## src/rtl/axi_wr_dispatch_pkg.sv

```systemverilog
// axi_wr_dispatch_pkg: shared FSM states, response codes and address bit positions
package axi_wr_dispatch_pkg;
    typedef enum logic [2:0] {
        ST_INIT,
        ST_IDLE,
        ST_DATA,
        ST_DRAIN,
        ST_RESP
    } state_t;

    localparam logic [1:0] BRESP_OKAY   = 2'b00;
    localparam logic [1:0] BRESP_SLVERR = 2'b10;

    localparam int ADDR_LAST = 0;
    localparam int ADDR_MODE = 1;
    localparam int ADDR_ERR  = 7;
endpackage

```

## src/rtl/axi_wr_dispatch_beat_counter.sv

```systemverilog
// wr_beat_counter: remaining-beat counter for one write burst
module wr_beat_counter (
    input  logic       clk,
    input  logic       reset,
    input  logic       load,
    input  logic [7:0] len,
    input  logic       dec,
    output logic       last_beat,
    output logic       zero
);
    logic [8:0] count;

    // load awlen+1 at address acceptance, count down on every accepted beat
    always_ff @(posedge clk) begin
        if (reset)
            count <= '0;
        else if (load)
            count <= {1'b0, len} + 9'd1;
        else if (dec && !zero)
            count <= count - 9'd1;
    end

    assign last_beat = count == 9'd1;
    assign zero      = count == 9'd0;
endmodule

```

## src/rtl/axi_wr_dispatch.sv

```systemverilog
// axi_wr_dispatch: AXI4 write slave steering burst beats into per-channel FIFOs
module axi_wr_dispatch
    import axi_wr_dispatch_pkg::*;
#(
    parameter int DATA_W = 32,
    parameter int ID_W   = 4,
    parameter int NUM_CH = 4,
    parameter int IDX_W  = 10,
    parameter int CH_LSB = 4,
    localparam int STRB_W = DATA_W / 8,
    localparam int CH_W   = (NUM_CH > 1) ? $clog2(NUM_CH) : 1
) (
    input  logic              clk,
    input  logic              reset,
    input  logic [ID_W-1:0]   s_awid,
    input  logic [31:0]       s_awaddr,
    input  logic [7:0]        s_awlen,
    input  logic              s_awvalid,
    output logic              s_awready,
    input  logic [DATA_W-1:0] s_wdata,
    input  logic [STRB_W-1:0] s_wstrb,
    input  logic              s_wlast,
    input  logic              s_wvalid,
    output logic              s_wready,
    output logic [ID_W-1:0]   s_bid,
    output logic [1:0]        s_bresp,
    output logic              s_bvalid,
    input  logic              s_bready,
    input  logic [NUM_CH-1:0] fifo_full,
    output logic [NUM_CH-1:0] fifo_clr,
    output logic [NUM_CH-1:0] fifo_push,
    output logic [DATA_W-1:0] push_data,
    output logic [STRB_W-1:0] push_strb,
    output logic [IDX_W-1:0]  push_index,
    output logic              push_mode
);
    state_t            state;
    logic [ID_W-1:0]   id;
    logic              last;
    logic              mode;
    logic              err;
    logic [CH_W-1:0]   ch;
    logic [IDX_W-1:0]  index;
    logic              last_beat;
    logic              zero;
    logic              beat;
    logic              unused_addr;

    // only a few address bits carry meaning; the rest are don't-care
    assign unused_addr = ^s_awaddr;

    wr_beat_counter u_cnt (
        .clk       (clk),
        .reset     (reset),
        .load      (state == ST_IDLE && s_awvalid),
        .len       (s_awlen),
        .dec       (beat),
        .last_beat (last_beat),
        .zero      (zero)
    );

    assign s_awready  = state == ST_IDLE;
    assign s_wready   = state == ST_DATA ? !fifo_full[ch] && !zero : state == ST_DRAIN;
    assign beat       = state == ST_DATA && s_wvalid && s_wready;
    assign s_bvalid   = state == ST_RESP;
    assign s_bid      = s_bvalid ? id : '0;
    assign s_bresp    = s_bvalid && err ? BRESP_SLVERR : BRESP_OKAY;
    assign fifo_clr   = state == ST_INIT ? {NUM_CH{1'b1}} : '0;
    assign fifo_push  = beat ? NUM_CH'(1) << ch : '0;
    assign push_data  = beat ? s_wdata : '0;
    assign push_strb  = beat ? s_wstrb : '0;
    assign push_index = beat ? index : '0;
    assign push_mode  = beat && mode;

    // write FSM: capture the burst, steer or drain beats, respond, advance the record index
    always_ff @(posedge clk) begin
        if (reset) begin
            state <= ST_INIT;
            id    <= '0;
            last  <= 1'b0;
            mode  <= 1'b0;
            err   <= 1'b0;
            ch    <= '0;
            index <= '0;
        end else begin
            case (state)
                ST_INIT: state <= ST_IDLE;
                ST_IDLE: begin
                    if (s_awvalid) begin
                        id    <= s_awid;
                        last  <= s_awaddr[ADDR_LAST];
                        mode  <= s_awaddr[ADDR_MODE];
                        ch    <= s_awaddr[CH_LSB +: CH_W];
                        err   <= s_awaddr[ADDR_ERR];
                        state <= s_awaddr[ADDR_ERR] ? ST_DRAIN : ST_DATA;
                    end
                end
                ST_DATA: begin
                    if (beat && s_wlast) begin
                        err   <= !last_beat;
                        state <= ST_RESP;
                    end else if (beat && last_beat) begin
                        err   <= 1'b1;
                        state <= ST_DRAIN;
                    end
                end
                ST_DRAIN: begin
                    if (s_wvalid && s_wlast)
                        state <= ST_RESP;
                end
                ST_RESP: begin
                    if (s_bready) begin
                        if (last && !err)
                            index <= index + 1'b1;
                        state <= ST_IDLE;
                    end
                end
                default: state <= ST_INIT;
            endcase
        end
    end
endmodule
```

## config.mk

```make
export PLATFORM = ihp-sg13g2
export DESIGN_NAME = axi_wr_dispatch
export DESIGN_NICKNAME = d
export VERILOG_FILES = /design/src/rtl/axi_wr_dispatch_pkg.sv /design/src/rtl/axi_wr_dispatch_beat_counter.sv /design/src/rtl/axi_wr_dispatch.sv
export SDC_FILE = /design/constraint.sdc
export NUM_CORES = 1
export LEC_CHECK = 0
export BUFFER_PORTS_ARGS = -buffer_cell sg13g2_buf_2
export CAP_MARGIN = 30
export CORE_UTILIZATION = 30
export DETAILED_ROUTE_END_ITERATION = 8
export PLACE_DENSITY = 0.61
export SETUP_SLACK_MARGIN = 0.3
export SLEW_MARGIN = 20
export SYNTH_ARGS = -nofsm -noshare
export SYNTH_HDL_FRONTEND = slang
export SYNTH_HIERARCHICAL = 1
export SYNTH_SLANG_ARGS = --single-unit
```

## constraint.sdc

```tcl
create_clock -name clk -period 1.7 [get_ports clk]
set_input_delay 0 -clock clk [delete_from_list [all_inputs] [get_ports clk]]
set_output_delay 0 -clock clk [all_outputs]
set_load 0.01 [all_outputs]
```

# ---- Word level (Yosys, flattened, before mapping)
# Index checks and enable logic that the tools add are counted.
dict set report word_totals {
  memories 0
  reg_bits 31
  romBits 0
  mem_bits_rw 0
  output_inout_bits 64
  latchBits 0
  word_cells 68
}
dict set report classes {
  n_bitwise 0
  mux 23
  div 0
  shifts 1
  n_eq_ne 9
  n_reduce_logical 23
  add_sub_neg 3
  order_cmp 1
  mul 0
}
# op count
set ops {}
lappend ops {{32-bit two-way mux} 1}
lappend ops {{9-bit two-way mux} 2}
lappend ops {{4-bit two-way mux} 4}
lappend ops {{3-bit two-way mux} 5}
lappend ops {{3-bit one-hot mux with 5 select lines} 1}
lappend ops {{1-bit logical AND} 11}
lappend ops {{10-bit by 1-bit adder with 10-bit output, second input constant} 1}
lappend ops {{10-bit two-way mux} 1}
lappend ops {{8-bit by 1-bit adder with 9-bit output, second input constant} 1}
lappend ops {{9-bit by 1-bit == test with 1-bit output, second input constant} 1}
lappend ops {{9-bit zero test} 1}
lappend ops {{9-bit by 1-bit subtractor with 9-bit output, second input constant} 1}
lappend ops {{3-bit by 2-bit == test with 1-bit output, second input constant} 2}
lappend ops {{1-bit two-way mux} 6}
lappend ops {{3-bit AND reduction} 2}
lappend ops {{1-bit zero test} 4}
lappend ops {{2-bit by 1-bit inequality test with 1-bit output, second input constant} 2}
lappend ops {{4-bit AND reduction} 1}
lappend ops {{2-bit nonzero test} 2}
lappend ops {{1-bit by 2-bit left shift with 4-bit output, first input constant} 1}
lappend ops {{3-bit by 1-bit == test with 1-bit output, second input constant} 1}
lappend ops {{3-bit == test, second input constant} 1}
lappend ops {{3-bit zero test} 1}
lappend ops {{2-bit by 3-bit < comparator with 1-bit output, second input constant} 1}
lappend ops {{6 further kinds} 6}

# ---- Logic depth before layout (Yosys ltp)
# Gate-level depths: netlist (run 1).
dict set report logic_depth {
  word_depth 10
  ltp_mapped 15
}

# ---- Modules after synthesis
# The synthesis (run 1) kept the hierarchy.
# mod n_inst area_each_um2 cells_each
set by_module_without_submodules {}
lappend by_module_without_submodules {axi_wr_dispatch 1 2850.4 208}
lappend by_module_without_submodules {wr_beat_counter 1 1166.7 77}

# ---- Least setup slack after synthesis (run 1)
# Ideal clock, no wire load.
dict set report synth_timing {
  kind {reg-to-reg}
  from {register u_cnt.count[5]}
  to {register u_cnt.count[6]}
  t_required_ps 1577
  path_stages_with_launch 16
  arrival_time_ps 1517
  slack_ps 60
  path_cell_list {dfrbpq_1 or2_1 nor4_1 and2_1 nor3_1 or2_1 buf_2 nand3_1 buf_4 inv_4 buf_8 nand2b_1 or4_2 nor3_1 a21oi_1 a21oi_1}
}
dict set report synth_via {
  elab_chain_len 7
  elab_cells_between_ends 10
  classes_between {1 x add/sub; 3 x mux; 6 x reduce/logical}
}
# element line_no
set synth_lines {}
lappend synth_lines {{start, declared} axi_wr_dispatch_beat_counter.sv:11} ;# logic [8:0] count;
lappend synth_lines {{start signal, assigned} axi_wr_dispatch_beat_counter.sv:18} ;# count <= {1'b0, len} + 9'd1;
lappend synth_lines {{start signal, assigned} axi_wr_dispatch_beat_counter.sv:20} ;# count <= count - 9'd1;
lappend synth_lines {{9-bit zero test} axi_wr_dispatch_beat_counter.sv:24} ;# assign zero = count == 9'd0;
lappend synth_lines {{net zero} axi_wr_dispatch.sv:45} ;# logic zero;
lappend synth_lines {{1-bit zero test} axi_wr_dispatch.sv:63} ;# assign s_wready = state == ST_DATA ? !fifo_full[ch] && !zero : state == ST_DRAIN;
lappend synth_lines {{1-bit logical AND} axi_wr_dispatch.sv:63}
lappend synth_lines {{1-bit two-way mux} axi_wr_dispatch.sv:63}
lappend synth_lines {{1-bit logical AND} axi_wr_dispatch.sv:64} ;# assign beat = state == ST_DATA && s_wvalid && s_wready;
lappend synth_lines {{net beat} axi_wr_dispatch.sv:46} ;# logic beat;
lappend synth_lines {{1-bit logical AND} axi_wr_dispatch_beat_counter.sv:19} ;# else if (dec && !zero)
lappend synth_lines {{2-bit nonzero test (no line)} n/a}
# The timed path passes the listed nets, and every way through them passes these cells. The select of a mux whose other input is x is not followed.
# A chain may end at the register's enable or synchronous reset.

# ---- Worst setup path in the final report (run 1)
dict set report layout_timing {
  from {register u_cnt.count[5]}
  to {output port push_index[9]}
}
dict set report layout_via {
  elab_chain_len 6
}
# element line_no
set layout_lines {}
lappend layout_lines {{9-bit zero test} axi_wr_dispatch_beat_counter.sv:24}
lappend layout_lines {{net zero} axi_wr_dispatch.sv:45}
lappend layout_lines {{1-bit zero test} axi_wr_dispatch.sv:63}
lappend layout_lines {{1-bit logical AND} axi_wr_dispatch.sv:63}
lappend layout_lines {{1-bit two-way mux} axi_wr_dispatch.sv:63}
lappend layout_lines {{1-bit logical AND} axi_wr_dispatch.sv:64}
lappend layout_lines {{10-bit two-way mux} axi_wr_dispatch.sv:72} ;# assign push_index = beat ? index : '0;
lappend layout_lines {{end, declared} axi_wr_dispatch.sv:34} ;# output logic [IDX_W-1:0] push_index,
# The timed path passes the listed nets, and every way through them passes these cells.

==> impl_summary.txt, run 1 <==
----------------------------------------------------
[Clock network]
  Clock slew seen by the registers of the worst setup and hold paths ... 0.04 ns
  Latest clock arrival within the worst-skew pair ... 0.23 ns
  CTS tree ... built
  Total CTS buffers ... 9
  Bufs on Longest Clock Path ... 2
  CTS root buf ... buf_4
  CTS H-tree depth ... 3
  # clock sinks ... 31

[Critical path]
  Highest cell delay on the worst timing path ... 0.19 ns
  Endpoint arrival time on the critical path ... 1.54 ns
  Top fanout value on the critical path ... 6
  Data required time at the worst endpoint ... 1.70 ns
  Cell Chain, Critical Path ... or2_1, nor4_2, and2_2, nor3_2, or2_1, nand3_1, buf_4, inv_8, buf_16, buf_16, buf_8, and2_1, buf_2
  Type of the setup path with the least slack ... flip-flop to output port
  Startpoint kind of the worst setup timing path ... flip-flop
  CP max-delay cell ... dfrbpq_2
  Worst Setup End Kind ... output port
  R2r setup slk ... 0.22 ns

[Synthesis]
  Ranking of synthesized cells by instance count ... 55 x and2_1, 31 x dfrbpq_1, 24 x nor2_1, 23 x a21oi_1, 21 x nand2_1
  Most used flip-flop cell after synthesis ... dfrbpq_1
  Yosys warnings ... 4
  Flip-flop and latch count after synthesis ... 31
  Combinational family with the most area after synthesis ... simple AND/OR/NAND/NOR gates
  Share of the synthesized area in the top cell type ... 0.378
  Number of instances in the synthesized netlist ... 285
  Count of cell types in the netlist ... 36
  Most common cell in the netlist ... and2_1
  Area contributors post-synth ... dfrbpq_1 38%, and2_1 12%, a21oi_1 5.2%
  Fraction of synthesized area in multiplexers ... 0.0136
  Per-instance average area after synthesis ... 14.1 µm²
  Top cell type by total area after synthesis ... dfrbpq_1
  Proportion of synthesized chip area in sequential cells ... 0.378
  Mapped Area ... 4020 µm²
  Post-synthesis share of cell area spent on xor and xnor gates ... 0.0542
  Fraction of the mapped netlist area in simple logic gates ... 0.370
  Area fraction in compound gates after synthesis ... 0.105

[Global routing]
  Metal3 usage ... 0.105
  Wire length of the first global-routing pass ... 16000 µm
  Metal4 layer usage reported by global route ... 0
  GRT overflow ... 0
  Most crowded layer after global routing ... Metal2
  Number of global-route vias before repair ... 2545
  Pin count of the biggest net entering global routing ... 9
  Metal2 capacity usage during global routing ... 0.153
  Number of antenna violations at the first check in global routing ... 0
  Global-route total usage across every layer ... 0.0634

[Route]
  Post-route antenna net violation count ... 0
  Detailed-route via count ... 2468
  Per-cell routed wire length ... 22.6 µm
  Vias per Instance ... 5.02
  Routed WL ... 11100 µm
  Iteration count of the initial detailed-routing pass ... 5
  Remaining DRCs ... 0
  1st-iter DRT viols ... 123

[Timing]
  Min Clock Period, post-route ... 1.54 ns
  Maximum clock frequency ... 650 MHz
  Max-slew violation count ... 0
  Max-fanout violation count ... 0
  Unrepaired setup endpoints after global routing ... yes
  Fin Clk Skew ... 0.00604 ns
  Number of hold violations in the final report ... 0
  Setup Total Neg Slack ... 0 ns
  Number of endpoints failing setup at the final stage ... 0
  Slew at the pin closest to its max-slew limit ... 0.218 ns
  Max-slew headroom ... 0.913
  Fraction of the cycle the final worst path needs ... 0.904

[Floorplan]
  Starting utilization of the core area ... 0.308
  Area inside the core boundary ... 13100 µm²
  I/O pin total ... 154
  Number of well-tap cells placed ... 0
  Row cnt ... 30
  Die area ... 22700 µm²
  Die width ... 151 µm
  Vertical die dimension ... 151 µm

[Layout]
  Net count, final ... 577
  Area of the multi-input gates ... 2260 µm²
  Storage cell area ... 1530 µm²
  Diode count ... 0
  Fillers ... 784
  Share of layout cells above drive strength 1 ... 0.358
  Layout Cell Area excl Fill ... 6180 µm²
  Layout overhead on the synthesized area ... 53.9%

[Status]
  Result of the run ... finished, final reports clean

[Job]
  # Max-Cap Violations ... 0

[Placed design]
  Final GP Congestion ... 0.501
  Quantity of I/O buffers inserted on ports ... 125
  Placed instance area ... 5350 µm²
  Detail Placement HPWL ... 8780 µm

[Hold path]
  Worst min-delay path category ... input port to flip-flop

[Power]
  Power density of the placed cells ... 294 nW/µm²
  Worst supply voltage drop on vdd ... 0.00646 V
  Static leakage ... 473 nW

----------------------------------------------------
## timing repair
item / CTS / global route
endpoints found under the setup margin: 59 / 74
setup buffers: 14 / 7
hold endpoints to repair: 14 / 1
gates resized for setup: 29 / 10
hold buffers: 11 / 1
pin swaps: 32 / 11
## worst paths after layout
check / from / endpoint / cells after the start
max: u_cnt/count[5] / push_index[9] / 13
min reg2reg: id[1] / id[1] / 2
max reg2reg: u_cnt/count[6] / u_cnt/count[7] / 13
min: s_awlen[7] / u_cnt/count[8] / 4
## metal layers
layer   wire (µm)  vias to the layer above  part of all wire
Metal1          -                     1350                 -
Metal2       5660                     1097              0.51
Metal3       5410                       21              0.49
Metal4         73                        0            0.0066
Metal5          0                        -                 0
## registers in the layout, indices dropped and copies added, names as in the netlist
signal and count:
id 4, ch 2, last 1, err 1
state 3, u_cnt/count 9, index 10, mode 1
## cell usage in the layout, fill, tap and decap left out, types with 6 or more instances in the layout
cell	synthesis	routed
buf_2	2	131
and2_1	55	54
buf_1	8	33
tiehi	2	31
dfrbpq_1	31	26
nor2_1	24	24
a21oi_1	23	21
nand2_1	21	20
inv_1	13	14
dlygate4sd3_1	0	12
buf_4	3	10
xor2_1	9	9
nor3_2	3	8
nand3_1	8	8
o21ai_1	8	8
nand2b_1	8	7
or2_1	7	7
nor3_1	12	7
a221oi_1	7	7
xnor2_1	6	6
## area by class of cell
class / count / share of cell area
clock buffer: 15 / 0.0282
clock inverter: 1 / 0.000881
inverter: 14 / 0.0144
multi-input combinational: 220 / 0.366
sequential: 31 / 0.247
tie: 32 / 0.0376
timing repair buffer: 179 / 0.306
## power breakdown
group	switching, mW	internal (mW)
Combinational	0.163	0.168
Sequential	0.0246	1.03
Clock	0.191	0.235
## cells by family after synthesis
logic type	after synthesis
buffers and inverters	31
other	3
XOR/XNOR	15
AO/OA/AOI/OAI	41
AND/OR/NAND/NOR	161
flip-flops	31
multiplexers	3
## worst max-delay path: cells and delay by family, from the launching register on
family	cells	cell delay [ns]
buffers and inverters	6	0.43
DFF	1	0.19
and+or+nand+nor	7	0.68
## stage by stage
step	utilization	setup slack, ns	hold slack [ns]	cells	power (mW)
floorplan	-	0.102	0.0528	314	1.23
global placement	0.409	0.143	0.175	443	1.33
detailed placement	0.409	0.0868	0.179	443	1.33
CTS	0.463	0.129	0.00664	484	1.81
global route	0.473	0.0383	0.00297	492	1.90
finish	0.473	0.163	0.0215	492	1.82
(Power assumes the default switching activity.)
==> run 2, diff against run 1 <==
--- a/config.mk
+++ b/config.mk
@@ -14,5 +14,4 @@
 export SLEW_MARGIN = 20
 export SYNTH_ARGS = -nofsm -noshare
 export SYNTH_HDL_FRONTEND = slang
-export SYNTH_HIERARCHICAL = 1
 export SYNTH_SLANG_ARGS = --single-unit
==> run 2 against run 1 <==
Effect of this change: power increased by 4.2%; synthesized area decreased by 2.1%; critical endpoint is now fifo_push[1]; first-iteration DRC count increased by 11%; via count decreased by 1.8%; largest cell class unchanged; sequential share of layout area increased by 1.4 points; critical path depth decreased by 6; utilization decreased by 0.58 points.
==> impl_summary.txt, run 2 <==
----------------------------------------------------
[Status]
  Result of the run ... finished, final reports clean

[Power]
  Proportion of power drawn by combinational gates ... 0.220 (+0.038)
  Switching power as a share of total power ... 0.230 (+0.0215)
  Share of power burned in registers ... 0.583 (about the same)
  Clk network pwr share ... 0.198 (-0.036)
  Switch Pwr ... 0.435 mW (+15%)
  Power density of the placed cells ... 323 nW/µm² (+10%)
  Internal power ... 1.46 mW (+1.4%)
  Worst supply voltage drop on vdd ... 0.00272 V (-58%)
  Static leakage ... 449 nW (-5.1%)

[Synthesis]
  Most common cell in the netlist ... and2_1
  Per-instance average area after synthesis ... 13.9 µm² (-1.0%)
  Count of cell types in the netlist ... 34 (-5.6%)
  Share of the synthesized area in the top cell type ... 0.386 (+0.00803)
  Yosys warnings ... 1 (-3)
  Ranking of synthesized cells by instance count ... 51 x and2_1, 31 x dfrbpq_1, 26 x nand2_1, 23 x nor2_1, 17 x buf_1
  Number of instances in the synthesized netlist ... 282 (-1.1%)
  Proportion of synthesized chip area in sequential cells ... 0.386 (+0.00803)
  Flip-flop and latch count after synthesis ... 31 (unchanged)
  Most used flip-flop cell after synthesis ... dfrbpq_1
  Area contributors post-synth ... dfrbpq_1 39%, and2_1 12%, nand2_1 4.8%
  Top cell type by total area after synthesis ... dfrbpq_1
  Mapped Area ... 3930 µm² (-2.1%)

[Critical path]
  CP max-delay cell ... mux4_1
  Top fanout value on the critical path ... 5 (-1)
  Cell Chain, Critical Path ... mux4_1, buf_1, buf_8, or3_2, buf_8, nor3_1, buf_2
  Worst Setup End Kind ... output port
  Data required time at the worst endpoint ... 1.70 ns (about the same)
  Endpoint arrival time on the critical path ... 1.35 ns (-0.19 ns)
  RR Endpoint ... u_cnt.count[8]
  Worst reg-to-reg path cell count ... 7 (-6)
  Cell repeated most along the worst path ... buf_8
  Type of the setup path with the least slack ... flip-flop to output port
  Highest cell delay on the worst timing path ... 0.25 ns (+0.06 ns)
  Startpoint kind of the worst setup timing path ... flip-flop
  R2r setup slk ... 0.39 ns (+0.17 ns)
  Worst reg2reg path startpoint ... ch[0]

[Clock network]
  Bufs on Longest Clock Path ... 2 (unchanged)
  CTS tree ... built
  # clock sinks ... 31 (unchanged)
  Clock slew seen by the registers of the worst setup and hold paths ... 0.04 ns (about the same)
  Total CTS buffers ... 9 (unchanged)
  CTS root buf ... buf_4
  CTS H-tree depth ... 3 (unchanged)
  Latest clock arrival within the worst-skew pair ... 0.23 ns (about the same)

[Layout]
  Register bank with the most flops ... index
  Net count, final ... 563 (-2.4%)
  Share of layout cells above drive strength 1 ... 0.341 (-0.0166)
  Commonest cells after routing, fill and taps aside ... 127 x buf_2, 51 x and2_1, 31 x tiehi, 27 x dfrbpq_1, 26 x nand2_1
  Fillers ... 776 (-1.0%)
  Post-layout instance count excluding filler cells ... 472 (-4.1%)
  Number of flip-flops under the largest register name ... 10 (unchanged)
  Registers with the most flip-flops ... index (10), u_cnt.count (9), id (4)
  Most frequent standard cell in the layout excluding fill and tap cells ... buf_2
  Layout overhead on the synthesized area ... 48.8%
  Diode count ... 0 (unchanged)

[Placed design]
  Detail Placement HPWL ... 8920 µm (+1.6%)
  Cell count after placement ... 442 (-0.23%)
  Quantity of I/O buffers inserted on ports ... 125 (unchanged)
  Final GP Congestion ... 0.527 (+5.2%)

[Timing]
  Fin Clk Skew ... 0.00679 ns (+0.000751 ns)
  Worst hold slack ... 0.0319 ns (+0.0104 ns)
  Number of endpoints failing setup at the final stage ... 0 (unchanged)
  Number of hold violations in the final report ... 0 (unchanged)
  Fraction of the cycle the final worst path needs ... 0.794 (-0.111)
  Max-slew violation count ... 0 (unchanged)
  Slew at the pin closest to its max-slew limit ... 0.270 ns (+0.0517 ns)
  Max-fanout violation count ... 0 (unchanged)
  Min Clock Period, post-route ... 1.35 ns (-0.188 ns)
  Unrepaired setup endpoints after global routing ... yes
  Setup Total Neg Slack ... 0 ns (unchanged)
  Maximum clock frequency ... 741 MHz (+14%)
  Max-slew headroom ... 0.892 (-0.0206)

[Hold path]
  Source of the worst hold timing path ... s_awlen[0]
  End of the worst hold path ... u_cnt.count[0]
  Worst min-delay path category ... input port to flip-flop
  Number of cells on the worst hold path ... 3 (-1)

[Route]
  Remaining DRCs ... 0 (unchanged)
  Routed WL ... 11000 µm (-1.5%)
  Routed length on Metal2 ... 5300 µm (-6.3%)
  Detailed-route via count ... 2423 (-1.8%)
  Per-cell routed wire length ... 23.3 µm (+2.7%)
  Metal4 wire length ... 214 µm (+190%)
  Detail Route Metal3 WL ... 5460 µm (+0.85%)
  1st-iter DRT viols ... 136 (+11%)
  Vias per Instance ... 5.13 (+2.3%)
  Post-route antenna net violation count ... 0 (unchanged)
  Iteration count of the initial detailed-routing pass ... 4 (-1)

[Floorplan]
  Number of well-tap cells placed ... 0 (unchanged)
  Starting utilization of the core area ... 0.314 (+0.00661)
  Die width ... 150 µm (-0.80%)
  Row cnt ... 29 (-3.3%)
  Area inside the core boundary ... 12500 µm² (-4.1%)
  Die area ... 22400 µm² (-1.6%)
  I/O pin total ... 154 (unchanged)
  Vertical die dimension ... 150 µm (-0.80%)

[Global routing]
  Wire length of the first global-routing pass ... 16000 µm (+0.14%)
  Metal2 capacity usage during global routing ... 0.146 (-0.00755)
  Most crowded layer after global routing ... Metal2
  Metal3 usage ... 0.111 (+0.00564)
  Number of antenna violations at the first check in global routing ... 0 (unchanged)
  GRT overflow ... 0 (unchanged)
  Number of global-route vias before repair ... 2489 (-2.2%)
  Metal4 layer usage reported by global route ... 0 (unchanged)
  Pin count of the biggest net entering global routing ... 9 (unchanged)
  Global-route total usage across every layer ... 0.0633 (about the same)

[Job]
  # Max-Cap Violations ... 0 (unchanged)

----------------------------------------------------
==> run 2: cell types whose count changed after synthesis, moves of 3 or more <==
cell,before,now
and3_1,1,4
nand2b_1,8,2
buf_8,4,0
and2_1,55,51
a21oi_1,23,15
or2_1,7,4
xnor2_1,6,10
nand2_1,21,26
nor4_1,2,7
and4_1,3,7
o21ai_1,8,13
buf_1,8,17
==> run 2: power by group through the flow <==
stage | clock, mW | sequential [mW] | combinational (mW)
2_1_floorplan | 0 | 1.10 | 0.234
3_3_place_gp | 0 | 1.11 | 0.360
6_report | 0.374 | 1.10 | 0.416
5_1_grt | 0.414 | 1.11 | 0.464
3_5_place_dp | 0 | 1.11 | 0.366
4_1_cts | 0.386 | 1.10 | 0.391
==> run 2: cell families after synthesis <==
| logic type | Yosys count | synth area share |
|---|---|---|
| xor+xnor | 18 | 0.0664 |
| buf+inv | 32 | 0.0554 |
| mux | 2 | 0.0143 |
| simple gates | 158 | 0.372 |
| compound gates | 39 | 0.102 |
| flops | 31 | 0.386 |
| other cells | 2 | 0.00369 |
==> run 2: worst max path at each step <==
stage	from	to	slack, ns	cells after the start
after floorplan	state[1]	index[9]	0.40	6
after global placement	ch[0]	push_data[6]	0.30	7
after detailed placement	ch[0]	push_data[6]	0.28	7
after CTS	ch[0]	push_data[6]	0.28	7
after global routing	ch[0]	push_data[20]	0.26	8
final	ch[0]	fifo_push[1]	0.35	7
==> run 2: what timing repair did <==
| action | in CTS | in global routing |
|---|---|---|
| endpoints found under the setup margin | 50 | 65 |
| pin swaps | 2 | 3 |
| setup buffers | 7 | 3 |
| hold buffers | 10 | 0 |
| gates cloned | 0 | 0 |
| gates resized for setup | 9 | 23 |
| endpoints found under the hold margin | 11 | 0 |
==> run 2: through the flow <==
stage	utilization	setup WS [ns]	cell area [µm²]	power, mW
finish	0.467	0.350	5850	1.89
global route	0.467	0.255	5850	1.99
CTS	0.454	0.277	5690	1.87
detailed placement	0.424	0.278	5310	1.47
global placement	0.424	0.299	5310	1.47
floorplan	-	0.400	4150	1.33
==> run 2: worst max-delay path, delay by kind of cell (launching register included) <==
kind,cells,cell delay [ns]
buffers and inverters,4,0.40
DFF,1,0.21
muxes,1,0.25
and+or+nand+nor,2,0.28
==> run 2: routing by layer <==
metal,part of all wire,vias to the layer above
Metal3,0.50,49
Metal4,0.020,0
Metal5,0,-
Metal1,-,1326
Metal2,0.48,1048
==> run 2: cell type report <==
class,count,area [µm²],area share
clock inverter,1,5.44,0.000930
sequential,31,1530,0.261
inverter,13,72.6,0.0124
multi-input combinational,217,2240,0.382
timing repair buffer,169,1650,0.282
tie,32,232,0.0397
clock buffer,9,131,0.0223
